--- config.mk ---
export PLATFORM = ihp-sg13g2
export DESIGN_NAME = sweep_seq
export DESIGN_NICKNAME = d
export VERILOG_FILES = /design/src/rtl/sdad_pkg.sv /design/src/rtl/sweep_seq_tick_gen.sv /design/src/rtl/sweep_seq.sv
export SDC_FILE = /design/constraint.sdc
export NUM_CORES = 1
export LEC_CHECK = 0
export ABC_CLOCK_PERIOD_IN_PS = 3700
export BUFFER_PORTS_ARGS = -buffer_cell sg13g2_buf_4
export CAP_MARGIN = 40
export CELL_PAD_IN_SITES_DETAIL_PLACEMENT = 0
export CELL_PAD_IN_SITES_GLOBAL_PLACEMENT = 1
export CORE_UTILIZATION = 51
export CTS_CLUSTER_DIAMETER = 80
export DETAILED_ROUTE_END_ITERATION = 6
export PLACE_DENSITY_LB_ADDON = 0.1
export SYNTH_ARGS = -nofsm -noshare
export SYNTH_HDL_FRONTEND = slang
export SYNTH_SLANG_ARGS = --single-unit
--- constraint.sdc ---
create_clock -name clk -period 3.7 [get_ports clk]
set_input_delay 0.185 -clock clk [delete_from_list [all_inputs] [get_ports clk]]
set_output_delay 0.185 -clock clk [all_outputs]
set_load 0.05 [all_outputs]
--- src/rtl/sdad_pkg.sv ---
// Shared types for the sweep sequencer: FSM states, word widths and the
// sweep-table entry layout.
package sdad_pkg;

  localparam int FRQ_W   = 14;
  localparam int DWELL_W = 16;

  typedef enum logic [1:0] {
    S_IDLE  = 2'd0,
    S_LOAD  = 2'd1,
    S_DWELL = 2'd2
  } state_t;

  typedef struct packed {
    logic [FRQ_W-1:0]   frq;
    logic [DWELL_W-1:0] dwell;
  } entry_t;

endpackage

--- src/rtl/sweep_seq_tick_gen.sv ---
// Dwell time-base prescaler: one-cycle tick every C_CLK_FRQ/C_TICK_FRQ clocks.
// The cycle in which clr is high counts as the first cycle of the new period.
module tick_gen #(
  parameter int C_CLK_FRQ  = 100000000,
  parameter int C_TICK_FRQ = 1000
) (
  input  logic clk,
  input  logic rst,
  input  logic clr,
  output logic tick
);

  localparam int DIV = (C_CLK_FRQ / C_TICK_FRQ < 1) ? 1 : C_CLK_FRQ / C_TICK_FRQ;
  localparam int CW  = (DIV > 1) ? $clog2(DIV) : 1;
  localparam logic [CW-1:0] TOP   = CW'(DIV - 1);
  localparam logic [CW-1:0] RELD  = (DIV > 1) ? CW'(1) : '0;

  logic [CW-1:0] cnt_q;

  assign tick = !clr && (cnt_q == TOP);

  always_ff @(posedge clk or posedge rst) begin
    if (rst)
      cnt_q <= '0;
    else if (clr)
      cnt_q <= RELD;
    else if (cnt_q == TOP)
      cnt_q <= '0;
    else
      cnt_q <= cnt_q + 1'b1;
  end

endmodule

--- src/rtl/sweep_seq.sv ---
// Frequency sweep sequencer: steps a small programmable table of
// (frequency, dwell) entries and drives the sine generator frequency word.
module sweep_seq
  import sdad_pkg::*;
#(
  parameter int C_CLK_FRQ  = 100000000,
  parameter int C_TICK_FRQ = 1000,
  parameter int C_STEPS    = 4
) (
  input  logic                       clk,
  input  logic                       rst,
  input  logic                       start,
  input  logic                       stop,
  input  logic                       loop,
  input  logic                       cfg_we,
  input  logic [$clog2(C_STEPS)-1:0] cfg_addr,
  input  logic [FRQ_W-1:0]           cfg_frq,
  input  logic [DWELL_W-1:0]         cfg_dwell,
  output logic [FRQ_W-1:0]           frq,
  output logic                       frq_stb,
  output logic [$clog2(C_STEPS)-1:0] step,
  output logic                       busy,
  output logic                       done,
  output logic                       cfg_err
);

  localparam int AW = $clog2(C_STEPS);
  localparam logic [AW-1:0] LAST = AW'(C_STEPS - 1);

  entry_t               tbl_q [C_STEPS];
  state_t               state_q;
  logic [AW-1:0]        idx_q;
  logic [AW-1:0]        step_q;
  logic [DWELL_W-1:0]   dcnt_q;
  logic [FRQ_W-1:0]     frq_q;
  logic                 stb_q;
  logic                 done_q;
  logic                 err_q;

  entry_t               cur;
  logic                 tick;
  logic                 dwell_end;
  state_t               adv_state_d;
  logic [AW-1:0]        adv_idx_d;
  logic                 adv_done_d;

  assign cur       = tbl_q[idx_q];
  assign dwell_end = tick && ((dcnt_q + 1'b1) == cur.dwell);

  tick_gen #(
    .C_CLK_FRQ  (C_CLK_FRQ),
    .C_TICK_FRQ (C_TICK_FRQ)
  ) u_tick (
    .clk  (clk),
    .rst  (rst),
    .clr  (state_q == S_LOAD),
    .tick (tick)
  );

  // Where the sweep goes once the current entry is finished or skipped.
  always_comb begin
    adv_state_d = S_LOAD;
    adv_idx_d   = idx_q + 1'b1;
    adv_done_d  = 1'b0;
    if (idx_q == LAST) begin
      adv_idx_d = '0;
      if (!loop) begin
        adv_state_d = S_IDLE;
        adv_done_d  = 1'b1;
      end
    end
  end

  // Table is writable only while idle; the write lands on the same edge that
  // accepts start, so the first LOAD already sees it.
  always_ff @(posedge clk or posedge rst) begin
    if (rst) begin
      for (int i = 0; i < C_STEPS; i++)
        tbl_q[i] <= '0;
    end else if (cfg_we && (state_q == S_IDLE)) begin
      tbl_q[cfg_addr] <= '{frq: cfg_frq, dwell: cfg_dwell};
    end
  end

  always_ff @(posedge clk or posedge rst) begin
    if (rst) begin
      state_q <= S_IDLE;
      idx_q   <= '0;
      step_q  <= '0;
      dcnt_q  <= '0;
      frq_q   <= '0;
      stb_q   <= 1'b0;
      done_q  <= 1'b0;
      err_q   <= 1'b0;
    end else begin
      stb_q  <= 1'b0;
      done_q <= 1'b0;
      err_q  <= cfg_we && (state_q != S_IDLE);
      case (state_q)
        S_IDLE: begin
          if (start) begin
            state_q <= S_LOAD;
            idx_q   <= '0;
          end
        end
        S_LOAD: begin
          if (stop) begin
            state_q <= S_IDLE;
            frq_q   <= '0;
            stb_q   <= 1'b1;
          end else begin
            step_q <= idx_q;
            dcnt_q <= '0;
            if (cur.dwell != '0) begin
              frq_q   <= cur.frq;
              stb_q   <= 1'b1;
              state_q <= S_DWELL;
            end else begin
              state_q <= adv_state_d;
              idx_q   <= adv_idx_d;
              done_q  <= adv_done_d;
            end
          end
        end
        S_DWELL: begin
          if (stop) begin
            state_q <= S_IDLE;
            frq_q   <= '0;
            stb_q   <= 1'b1;
          end else if (dwell_end) begin
            state_q <= adv_state_d;
            idx_q   <= adv_idx_d;
            done_q  <= adv_done_d;
          end else if (tick) begin
            dcnt_q <= dcnt_q + 1'b1;
          end
        end
        default: state_q <= S_IDLE;
      endcase
    end
  end

  assign frq     = frq_q;
  assign frq_stb = stb_q;
  assign step    = step_q;
  assign busy    = (state_q != S_IDLE);
  assign done    = done_q;
  assign cfg_err = err_q;

endmodule

[After elaboration in Yosys (flattened, before gate mapping)]
Index checks and enable logic that the tools add are counted.
Word-level totals
  logic and storage cells: 100
  output and inout bits: 20
  register bits after elaboration: 176
  input bits: 38
Operators by class
  multiplexer cells: 43
  bitwise operators: 3
  $add $sub $neg: 3
  equal/unequal tests: 15
  reductions and logical operators: 16
  $lt $le $gt $ge: 3
Operators with widths (number)
  120-bit bitwise mux: 1
  30-bit two-way mux: 3
  16-bit two-way mux: 4
  30-bit binary-select mux with 2-bit select: 1
  30-bit demux with 2-bit select: 1
  14-bit two-way mux: 3
  17-bit two-way mux: 2
  16-bit one-hot mux with 2 select lines: 1
  14-bit one-hot mux with 2 select lines: 1
  2-bit two-way mux: 11
  17-bit by 1-bit adder with 17-bit output (second input constant): 1
  17-bit equality test (second input constant): 1
  16-bit by 1-bit adder with 16-bit output (second input constant): 1
  16-bit equality test: 1
  2-bit inequality test (second input constant): 8
  16-bit nonzero test: 1
  2-bit one-hot mux with 3 select lines: 2
  1-bit two-way mux: 11
  3-bit >= comparator (second input constant): 2
  3-bit inequality test (second input constant): 2
  2-bit inverter with 3-bit output: 2
  6-bit AND reduction: 1
  1-bit logical AND: 5
  5-bit AND reduction: 1
  12 further kinds: 16

[Logic depth before layout (Yosys ltp)]
Gate-level depths: netlist (run 1).
  depth after elaboration: 9
  mapped depth: 13
  depth with buffers taken out: 8

[Hierarchy]
A second synthesis (run 1) with hierarchy kept.
Second synthesis, totals
  cell total of the unflattened synthesis: 673
  area, all modules: 15694.0 µm²
By module, submodules not included
  sweep_seq: area an instance 14115.5 µm², times used 1, cells each 585
  tick_gen: area an instance 1578.5 µm², times used 1, cells each 88

[Worst setup path after synthesis (run 1)]
OpenSTA, ideal clock, no wires.
  path type: register to register
  from: reg idx_q[1]
  to: reg idx_q[0]
  data required time: 3578 ps
  arrival: 1604 ps
  setup time: 122 ps
  setup slack: 1973 ps
  stages on the path, launching flop included: 11
  cells stage by stage: dfrbpq_1 > buf_4 > buf_2 > mux4_1 > or4_1 > a21o_1 > a221oi_1 > nand3_1 > buf_4 > o21ai_1 > mux2_1
Between the ends
  word-level cells in the longest chain between the ends: 8
  elaborated cells between the ends (all ways): 17
  classes of those cells: eq/ne (4); mux (9); bitwise (1); reduce/logical (3)
RTL lines
  start: declaration: RTL line sweep_seq.sv:32  | logic [AW-1:0] idx_q;
  start signal: assignment: RTL line sweep_seq.sv:120  | idx_q <= adv_idx_d;
  start signal: assignment: RTL line sweep_seq.sv:132  | idx_q <= adv_idx_d;
  2-bit inverter with 3-bit output (not written as such): RTL line sweep_seq.sv:47  | assign cur = tbl_q[idx_q];
  30-bit binary-select mux with 2-bit select: RTL line sweep_seq.sv:47
  30-bit two-way mux (not written as such) (2 in series): RTL line sweep_seq.sv:47
  16-bit equality test: RTL line sweep_seq.sv:48  | assign dwell_end = tick && ((dcnt_q + 1'b1) == cur.dwell);
  1-bit logical AND: RTL line sweep_seq.sv:48
  2-bit inequality test (no line)
  6-bit AND reduction (no line)
Several ways; a longest one is shown, not always the timed one. The select of a mux whose other input is x is not followed.
A chain may end at the register's enable or synchronous reset.

[Final worst setup path (run 1)]
  from: reg idx_q[0]
  to: reg dcnt_q[2]
Between the ends
  word-level cells in the longest chain between the ends: 8
RTL lines
  2-bit inverter with 3-bit output (not written as such): RTL line sweep_seq.sv:47
  30-bit binary-select mux with 2-bit select: RTL line sweep_seq.sv:47
  30-bit two-way mux (not written as such) (2 in series): RTL line sweep_seq.sv:47
  16-bit equality test: RTL line sweep_seq.sv:48
  1-bit logical AND: RTL line sweep_seq.sv:48
  2-bit inequality test (no line)
  5-bit AND reduction (no line)
  end signal: assignment: RTL line sweep_seq.sv:135  | dcnt_q <= dcnt_q + 1'b1;
  end: declaration: RTL line sweep_seq.sv:34  | logic [DWELL_W-1:0] dcnt_q;
Every way passes these cells. The select of a mux whose other input is x is not followed.

==> results of run 1 <==
[layer usage]
metal | GRT usage | vias to the layer above | share of wire
Metal4 | 0 | 2 | 0.019
Metal1 | - | 2975 | -
Metal2 | 0.2082 | 2719 | 0.52
Metal5 | 0 | - | 0.00075
Metal3 | 0.1440 | 61 | 0.46
[what timing repair did]
action                                  in CTS  in global routing
endpoints found under the setup margin       0                  0
hold buffers                                16                 11
endpoints found under the hold margin       39                 25
[sequential cells by signal, indices dropped and copies added, names as in the netlist]
register and cells:
frq_stb 1, step 2, dcnt_q 16, state_q 2, frq 14, tbl_q 120, cfg_err 1, u_tick.cnt_q 17
idx_q 2, done 1
[layout make-up]
cell class,count,area (sq um),area share
clock buffers,49,1504,0.08137
clock inverters,16,87.09,0.004711
inverters,31,168.7,0.009128
multi-input cells,437,6356,0.3438
flip-flops and latches,176,8622,0.4664
repair buffers,150,1747,0.09452
[stage by stage]
step,cell area (sq um),power [mW],hold WS [ns],setup slack [ns]
after global routing,18490,7.353,0.0009922,0.7941
after detailed placement,16450,5.183,0.3036,1.007
after floorplan,15670,4.816,0.2751,0.3171
after global placement,16450,5.139,0.3015,1.128
after CTS,18310,7.103,0.00001871,0.9977
final,18490,7.085,0.02982,0.9413
[cell usage in the layout (no fill, tap or decap)]
cell type / netlist / routed
and2_1: 22 / 22
or2_1: 2 / 2
nor2_2: 1 / 1
mux4_1: 30 / 30
nand4_1: 12 / 12
nor3_1: 13 / 13
and4_1: 5 / 5
buf_4: 6 / 57
a22oi_1: 18 / 18
a221oi_1: 2 / 2
xor2_1: 9 / 9
and3_1: 6 / 6
nor3_2: 1 / 1
dfrbpq_1: 176 / 176
inv_1: 31 / 47
o21ai_1: 25 / 25
nor2b_1: 5 / 5
mux2_1: 140 / 140
a21o_1: 4 / 4
a21oi_1: 12 / 12
buf_16: 0 / 16
nand2_1: 25 / 25
buf_1: 30 / 66
or3_1: 3 / 3
buf_8: 7 / 33
nor2_1: 38 / 38
dlygate4sd3_1: 0 / 27
nor4_1: 10 / 10
nand2b_1: 7 / 7
nand3b_1: 6 / 6
nor4_2: 1 / 1
xnor2_1: 18 / 18
or4_1: 3 / 3
nand3_1: 19 / 19
[worst register-to-register path, stage delays in order, from the launching register on]
cell and delay [ns]:
dfrbpq_1 0.32, buf_1 0.37, mux4_1 0.36, nand3b_1 0.16, mux2_1 0.15, mux2_1 0.12, a221oi_1 0.14, nand3_1 0.36
and3_1 0.24, buf_1 0.13, buf_1 0.17, o21ai_1 0.12
[worst max path at each step]
stage | start | end | slack, ns | depth (start not counted)
floorplan | rst | cfg_err | 0.32 | 1
global route | idx_q[0] | dcnt_q[2] | 0.79 | 11
detailed placement | idx_q[0] | dcnt_q[2] | 1.01 | 11
CTS | idx_q[0] | dcnt_q[2] | 1.0 | 11
finish | idx_q[0] | dcnt_q[2] | 0.94 | 11
global placement | idx_q[0] | dcnt_q[2] | 1.13 | 10
[cell families after synthesis]
group | after synthesis | synth area share
DFF | 176 | 0.5502
muxes | 170 | 0.2350
AOI/OAI and AO/OA | 61 | 0.03898
and+or+nand+nor | 179 | 0.1065
buffers and inverters | 80 | 0.04423
xor gates and xnor gates | 27 | 0.02501
[power by group through the flow]
stage	Sequential, mW	Clock (mW)	Combinational, mW
after floorplan	3.93	0	0.888
after global placement	3.92	0	1.22
after detailed placement	3.93	0	1.25
after CTS	3.92	1.92	1.26
after global routing	3.97	2.01	1.37
final	3.91	1.91	1.27
==> results.txt, run 1 <==
Worst hold path class: input port to register
Longest Clk Path Bufs: 3
Total clock sinks: 176
Max-fanout violation count: 1
DR DRC count: 0
Routed wl Metal4: 539 um
Slew Limit Headroom: 0.8151
Main flop type after synthesis: dfrbpq_1
Yosys top cell area share: 0.5502
Layout area overhead: 17.96%
VDD IR max: 0.004070 V
GR Overflow Total: 0
Worst setup SP type: register
WP buf/inv: 3
Setup TNS: 0 ns
Avg Cell Area, Syn: 22.61 sq um
Synthesized instance count: 693
Seq pwr share: 0.552
Worst R2R Path Depth: 11
Setup repair bufs after CTS: 0
Netlist Area Pre-Place: 15670 sq um
Routed length on Metal3: 13070 um
FP Rows: 46
Ranking of synthesized cells by area: dfrbpq_1, mux2_1, mux4_1, nor2_1, xnor2_1
Diodes inserted: 0
Worst skew pair latency: 0.37 ns
Clock network power share: 0.269
Reported max-cap violation count: 0
Port Buf Inserts: 57
Tot GR Track Use: 0.08639
Yosys warning total: 1
Crit. End Element: register
Slew Viols, Final: 0
Sw Ratio: 0.2092
# IOs: 58
CP most frequent cell: buf_1
Largest net degree at the start of global routing: 17
CTS tree: built
First-pass GRT wire length: 44350 um
Synth area leader: dfrbpq_1
Detail Route Antenna Nets: 0
RD Place Congestion: 0.5012
Minimum clock period: 2.759 ns
Root Buffer: buf_8
Synthesized net count: 731
CP max stage delay: 0.37 ns
Total number of vias: 5757
Crit Path Class: register to register
Fin util: 0.6085
CP top delay family: simple AND/OR/NAND/NOR gates
Net Sw Power: 1.482 mW
# Taps: 0
Period Utilization, post-route: 0.7456
DR pass1 iterations: 4
Setup violators final: 0
Count leader, synth: dfrbpq_1
Worst-path cell chain: buf_1 -> mux4_1 -> nand3b_1 -> mux2_1 -> mux2_1 -> a221oi_1 -> nand3_1 -> and3_1 -> buf_1 -> buf_1 -> o21ai_1
Crit Path Max Fanout: 8
FILL cells: 1440
Top cells by count, synth: dfrbpq_1, mux2_1, nor2_1
DP Cell Count: 767
Iteration-0 DRC count of the detailed router: 228
CTS H-Tree Depth: 5
Worst R2R Start: idx_q[0]
P_int: 5.602 mW
CTS Buf Count: 49
Comb power frac: 0.179
Synthesis-stage register bit count: 176
Share of layout cells above drive strength 1: 0.1269
Status: finished, violations left
Clock-pin slew on the worst setup and hold paths: 0.03 ns
Die Y: 210.3 um
Worst Max-Slew Pin Slew: 0.4637 ns
DRT Metal2 WL: 14480 um
Leak: 892.4 nW
Initial antenna violation count: 0
Critical Path RT: 3.94 ns
Worst Hold Launch: cfg_frq[5]
Hold path endpoint: tbl_q[81]
Pwr Density: 383.3 nW/um^2
Worst R2R End: dcnt_q[2]
Yosys cell types: 33
Critical path arrival: 3.00 ns
Via/cell ratio: 6.702
Hold path depth: 2
DP Wirelength: 21230 um
Register-to-register setup slack: 0.94 ns
Core area: 30380 sq um
Clk_skew: 0.007694 ns
WL final: 28110 um
Seq/Total Area, Yosys: 0.5502
Max Freq: 362.5 MHz
Wire per inst: 32.72 um
Initial Utilization: 0.5158
Failing checks: fanout limit
Crit-path slowest cell: buf_1
Non-filler instance count after layout: 859
Vias in the first global route: 6318
Net count, final: 883
CTS resizes: 0
Die area: 44220 sq um
RSZ-0062 raised after global routing: false
Final hold vios: 0
Die Wd: 210.3 um
(Power assumes the default switching activity.)
==> run 2, diff against run 1 <==
--- a/config.mk
+++ b/config.mk
@@ -5,7 +5,7 @@
 export SDC_FILE = /design/constraint.sdc
 export NUM_CORES = 1
 export LEC_CHECK = 0
-export ABC_CLOCK_PERIOD_IN_PS = 3700
+export ABC_CLOCK_PERIOD_IN_PS = 2700
 export BUFFER_PORTS_ARGS = -buffer_cell sg13g2_buf_4
 export CAP_MARGIN = 40
 export CELL_PAD_IN_SITES_DETAIL_PLACEMENT = 0
==> constraint.sdc (replaced) <==
create_clock -name clk -period 2.7 [get_ports clk]
set_input_delay 0.135 -clock clk [delete_from_list [all_inputs] [get_ports clk]]
set_output_delay 0.135 -clock clk [all_outputs]
set_load 0.05 [all_outputs]
==> run 2 against run 1 <==
Net effect:
- the flow still finishes with violations (fanout limit)
- die area did not move
- critical path type unchanged
- register-to-register slack got worse by 0.60 ns
- routed wire length fell by 1.6%
- clock-buffer cell count did not move
==> results.txt, run 2 (synthesized netlist as in run 1, its figures left out) <==
DR DRC count: 0
Critical path arrival: 2.60 ns
CP max stage delay: 0.31 ns
Detail Route Antenna Nets: 0
Total number of vias: 5817
Area after DPL: 16510 sq um
Core area: 30380 sq um
Longest Clk Path Bufs: 3
Setup WS post-layout: 0.3393 ns
Status: finished, violations left
Worst path depth: 10
VDD IR max: 0.006388 V
Clk_skew: 0.006216 ns
CTS tree: built
Worst R2R Path Depth: 10
Diodes inserted: 0
Layout area overhead: 19.03%
Wire per inst: 31.75 um
Initial antenna violation count: 0
Die area: 44220 sq um
Top reg by flops: tbl_q
Worst R2R End: dcnt_q[4]
Period Utilization, post-route: 0.8743
Pre-CTS setup slack: 0.3753 ns
Die Y: 210.3 um
Cts hold-fix bufs: 34
# IOs: 58
GR Overflow Total: 0
Crit-path slowest cell: mux4_1
CTS Buf Count: 49
Minimum clock period: 2.361 ns
FILL cells: 1441
Worst setup endpoint: dcnt_q[4]
Failing checks: fanout limit
Finished Cell Area: 18650 sq um
Worst-path cell chain: buf_2 -> mux4_1 -> xnor2_1 -> or4_1 -> a21o_1 -> a221oi_1 -> nand3_1 -> and3_1 -> buf_1 -> o21ai_1
Tot GR Track Use: 0.08455
Via/cell ratio: 6.679
WL final: 27660 um
DP Wirelength: 20670 um
First-pass GRT wire length: 43910 um
FP Rows: 46
Max Freq: 423.6 MHz
Max reg flops: 120
Pwr Density: 521.5 nW/um^2
Setup repair bufs after CTS: 0
RSZ-0062 raised after global routing: false
Reported max-cap violation count: 0
Slew Viols, Final: 0
Net count, final: 895
Setup TNS: 0 ns
Register area: 8622 sq um
Clock-pin slew on the worst setup and hold paths: 0.03 ns
Total clock sinks: 176
Critical Path RT: 2.94 ns
CP top delay family: simple AND/OR/NAND/NOR gates
Crit. End Element: register
Worst skew pair latency: 0.37 ns
Max-fanout violation count: 1
Largest net degree at the start of global routing: 17
Most common cell after layout, fill and taps aside: dfrbpq_1
Area of the multi-input gates: 6356 sq um
Iteration-0 DRC count of the detailed router: 238
Slew Limit Headroom: 0.7973
DR pass1 iterations: 4
Setup violators final: 0
CTS resizes: 0
Worst setup SP type: register
Worst R2R Start: idx_q[0]
Register-to-register setup slack: 0.34 ns
Initial Utilization: 0.5158
# Taps: 0
Root Buffer: buf_8
Leak: 883.1 nW
Worst hold path class: input port to async pin
Final hold vios: 0
Crit Path Max Fanout: 8
Routed length on Metal3: 13160 um
WP buf/inv: 2
RD Place Congestion: 0.5059
Most frequent cells in the layout: dfrbpq_1, mux2_1, buf_1
Largest regs: tbl_q: 120 flops, u_tick.cnt_q: 17 flops, dcnt_q: 16 flops
CTS H-Tree Depth: 5
Crit Path Class: register to register
Routed wl Metal4: 308 um
Worst Setup SP: idx_q[0]
Vias in the first global route: 6478
DRT Metal2 WL: 14190 um
Share of layout cells above drive strength 1: 0.1332
Die Wd: 210.3 um
Port Buf Inserts: 57
Worst Max-Slew Pin Slew: 0.5083 ns
[run 2: worst min path at each step]
stage	cells after the start	endpoint
global route	2	tbl_q[103]
detailed placement	2	state_q[1]
global placement	2	state_q[1]
finish	2	tbl_q[103]
floorplan	1	cfg_err
CTS	2	tbl_q[103]
[run 2: area by class of cell]
| class | instances | area share |
|---|---|---|
| Clock inverter | 16 | 0.004669 |
| Multi-Input combinational cell | 437 | 0.3407 |
| Sequential cell | 176 | 0.4622 |
| Inverter | 31 | 0.009143 |
| Timing Repair Buffer | 162 | 0.1026 |
| Clock buffer | 49 | 0.08063 |
[run 2: layer usage]
layer,vias to the layer above,global-route usage,part of all wire
Metal5,-,0,0
Metal4,0,0,0.011
Metal3,61,0.1438,0.48
Metal2,2749,0.2000,0.51
Metal1,3007,-,-
[run 2: report_power, final]
part | internal, mW | switching [mW]
logic | 0.997 | 0.761
registers | 4.91 | 0.433
clock network | 1.77 | 0.847
[run 2: worst register-to-register path, stage delays in order, from the launching register on]
cell      delay [ns]
dfrbpq_1        0.25
buf_2           0.25
mux4_1          0.31
xnor2_1         0.13
or4_1           0.18
a21o_1          0.12
a221oi_1        0.17
nand3_1         0.30
and3_1          0.23
buf_1           0.18
o21ai_1         0.11
[run 2: stage by stage]
step | total power [mW] | hold slack [ns] | cells | utilization
floorplan | 6.576 | 0.2251 | 693 | -
global placement | 7.051 | 0.2933 | 772 | 0.5434
detailed placement | 7.101 | 0.2955 | 772 | 0.5434
CTS | 9.766 | 0.01098 | 871 | 0.6140
global route | 10.09 | 0.01767 | 871 | 0.6140
finish | 9.728 | 0.03584 | 871 | 0.6140
==> run 3, diff against run 2 <==
--- a/config.mk
+++ b/config.mk
@@ -5,12 +5,12 @@
 export SDC_FILE = /design/constraint.sdc
 export NUM_CORES = 1
 export LEC_CHECK = 0
-export ABC_CLOCK_PERIOD_IN_PS = 2700
+export ABC_CLOCK_PERIOD_IN_PS = 2110
 export BUFFER_PORTS_ARGS = -buffer_cell sg13g2_buf_4
 export CAP_MARGIN = 40
 export CELL_PAD_IN_SITES_DETAIL_PLACEMENT = 0
 export CELL_PAD_IN_SITES_GLOBAL_PLACEMENT = 1
-export CORE_UTILIZATION = 51
+export CORE_UTILIZATION = 46
 export CTS_CLUSTER_DIAMETER = 80
 export DETAILED_ROUTE_END_ITERATION = 6
 export PLACE_DENSITY_LB_ADDON = 0.1
==> constraint.sdc (replaced) <==
create_clock -name clk -period 2.11 [get_ports clk]
set_input_delay 0.1055 -clock clk [delete_from_list [all_inputs] [get_ports clk]]
set_output_delay 0.1055 -clock clk [all_outputs]
set_load 0.05 [all_outputs]
==> run 3 against run 2 <==
Net effect:
- the flow still finishes with violations (fanout limit)
- sequential share of layout area shrank 0.66 points
- power rose by 28%
- clock-buffer cell count unchanged
- maximum frequency rose by 18%
- highest routed layer unchanged
==> results.txt, run 3 (synthesized netlist as in run 1, its figures left out) <==
Die Y: 219.6 um
GR Layer Usage Metal2: 0.1918
Non-filler instance count after layout: 890
Area after DPL: 16740 sq um
Fin util: 0.5674
# Taps: 0
Worst Hold Launch: cfg_addr[0]
Pwr Total: 12.50 mW
Longest Clk Path Bufs: 3
Minimum clock period: 2.004 ns
Max reg flops: 120
DP Cell Count: 790
CTS H-Tree Depth: 5
Vias in the first global route: 6496
FP Rows: 48
Worst R2R Path Depth: 10
Clock-pin slew on the worst setup and hold paths: 0.03 ns
Largest regs: tbl_q: 120 flops, u_tick.cnt_q: 17 flops, dcnt_q: 16 flops
Setup repair bufs after CTS: 0
CTS tree: built
DP Wirelength: 21500 um
GR Overflow Total: 0
Wire per inst: 32.32 um
WL final: 28770 um
Reported max-cap violation count: 0
DR pass1 iterations: 4
Worst setup SP type: register
Max Freq: 498.9 MHz
Worst skew pair latency: 0.38 ns
Critical Path RT: 2.35 ns
Via/cell ratio: 6.603
Net count, final: 914
Slew Viols, Final: 0
Top reg by flops: tbl_q
Die area: 48210 sq um
Tot GR Track Use: 0.08120
Iteration-0 DRC count of the detailed router: 311
Crit. End Element: register
Metal3 GRT Util: 0.1380
Finished Cell Area: 18930 sq um
Root Buffer: buf_8
Worst hold path class: input port to register
First-pass GRT wire length: 45310 um
VDD IR max: 0.008316 V
Clk_skew: 0.008995 ns
Core area: 33360 sq um
Setup violators final: 0
Metal4 Usage GRT: 0
Largest net degree at the start of global routing: 17
Slew Limit Headroom: 0.8214
Most frequent cells in the layout: dfrbpq_1, mux2_1, buf_1
DR DRC count: 0
Worst R2R End: dcnt_q[4]
Crit Path Max Fanout: 7
Crit Path Class: register to register
Leak: 1060 nW
Total clock sinks: 176
Max-fanout violation count: 1
Critical path arrival: 2.24 ns
RD Place Congestion: 0.5069
Initial Utilization: 0.4698
Initial antenna violation count: 0
Setup TNS: 0 ns
Failing checks: fanout limit
Detail Route Antenna Nets: 0
Final hold vios: 0
Busiest grt layer: Metal2
Worst R2R Start: dcnt_q[5]
Register-to-register setup slack: 0.11 ns
Worst Max-Slew Pin Slew: 0.4479 ns
Total number of vias: 5877
Period Utilization, post-route: 0.9500
Layout area overhead: 20.77%
Status: finished, violations left
Die Wd: 219.6 um
Pwr Density: 660.3 nW/um^2
Hold path depth: 3
Worst Setup SP: dcnt_q[5]
RSZ-0062 raised after global routing: true
Diodes inserted: 0
CTS Buf Count: 49
# IOs: 58
Most common cell after layout, fill and taps aside: dfrbpq_1
Port Buf Inserts: 57
Hold path endpoint: tbl_q[15]
Share of layout cells above drive strength 1: 0.1449
## run 3: cell types whose count changed in the layout (fill, tap and decap cells not counted), moves of 2 or more
cell | before | now
buf_1 | 65 | 73
buf_4 | 58 | 62
buf_2 | 5 | 8
buf_8 | 33 | 35
## run 3: power by group
group          internal (mW)  total (mW)  switching, mW
sequential              6.29        6.84          0.549
clock                   2.27        3.37           1.10
combinational           1.30        2.28          0.981
total                   9.86        12.5           2.63
## run 3: how the worst max path moves through the flow
stage	endpoint	slack, ns
after floorplan	cfg_err	0.28
after global placement	frq[7]	0.11
after detailed placement	dcnt_q[4]	0.06
after CTS	dcnt_q[4]	0.05
after global routing	dcnt_q[4]	-0.02
final	dcnt_q[4]	0.11
## run 3: what timing repair did
action,4_1_cts,5_1_grt
hold buffers,35,0
setup endpoints to repair,0,31
endpoints found under the hold margin,126,0
resized for setup,0,5
## run 3: stage by stage
stage | worst slack [ns] | hold WS, ns
2_1_floorplan | 0.2754 | 0.1956
3_3_place_gp | 0.1061 | 0.2626
3_5_place_dp | 0.06498 | 0.2609
4_1_cts | 0.05153 | 0.1122
5_1_grt | -0.01879 | 0.1239
6_report | 0.1056 | 0.1376
## run 3: final cells by class
type | instances | area, sq um
Inverter | 31 | 170.6
Multi-Input combinational cell | 437 | 6374
Timing Repair Buffer | 181 | 2166
Clock inverter | 16 | 87.09
Clock buffer | 49 | 1504
Sequential cell | 176 | 8624
Fill cell | 1655 | 14430
## run 3: layer usage
layer	part of all wire	routed length [um]
Metal2	0.52	14990
Metal5	0	0
Metal4	0.0081	233
Metal3	0.47	13550
## run 3: critical path, stage by stage, from the launching register on
cell and delay, ns:
dfrbpq_1 0.25, and3_1 0.22, nand3_1 0.25, or4_1 0.30, a22oi_1 0.10, and4_1 0.20, nand3_1 0.09, buf_4 0.11
and3_1 0.13, buf_2 0.13, o21ai_1 0.09
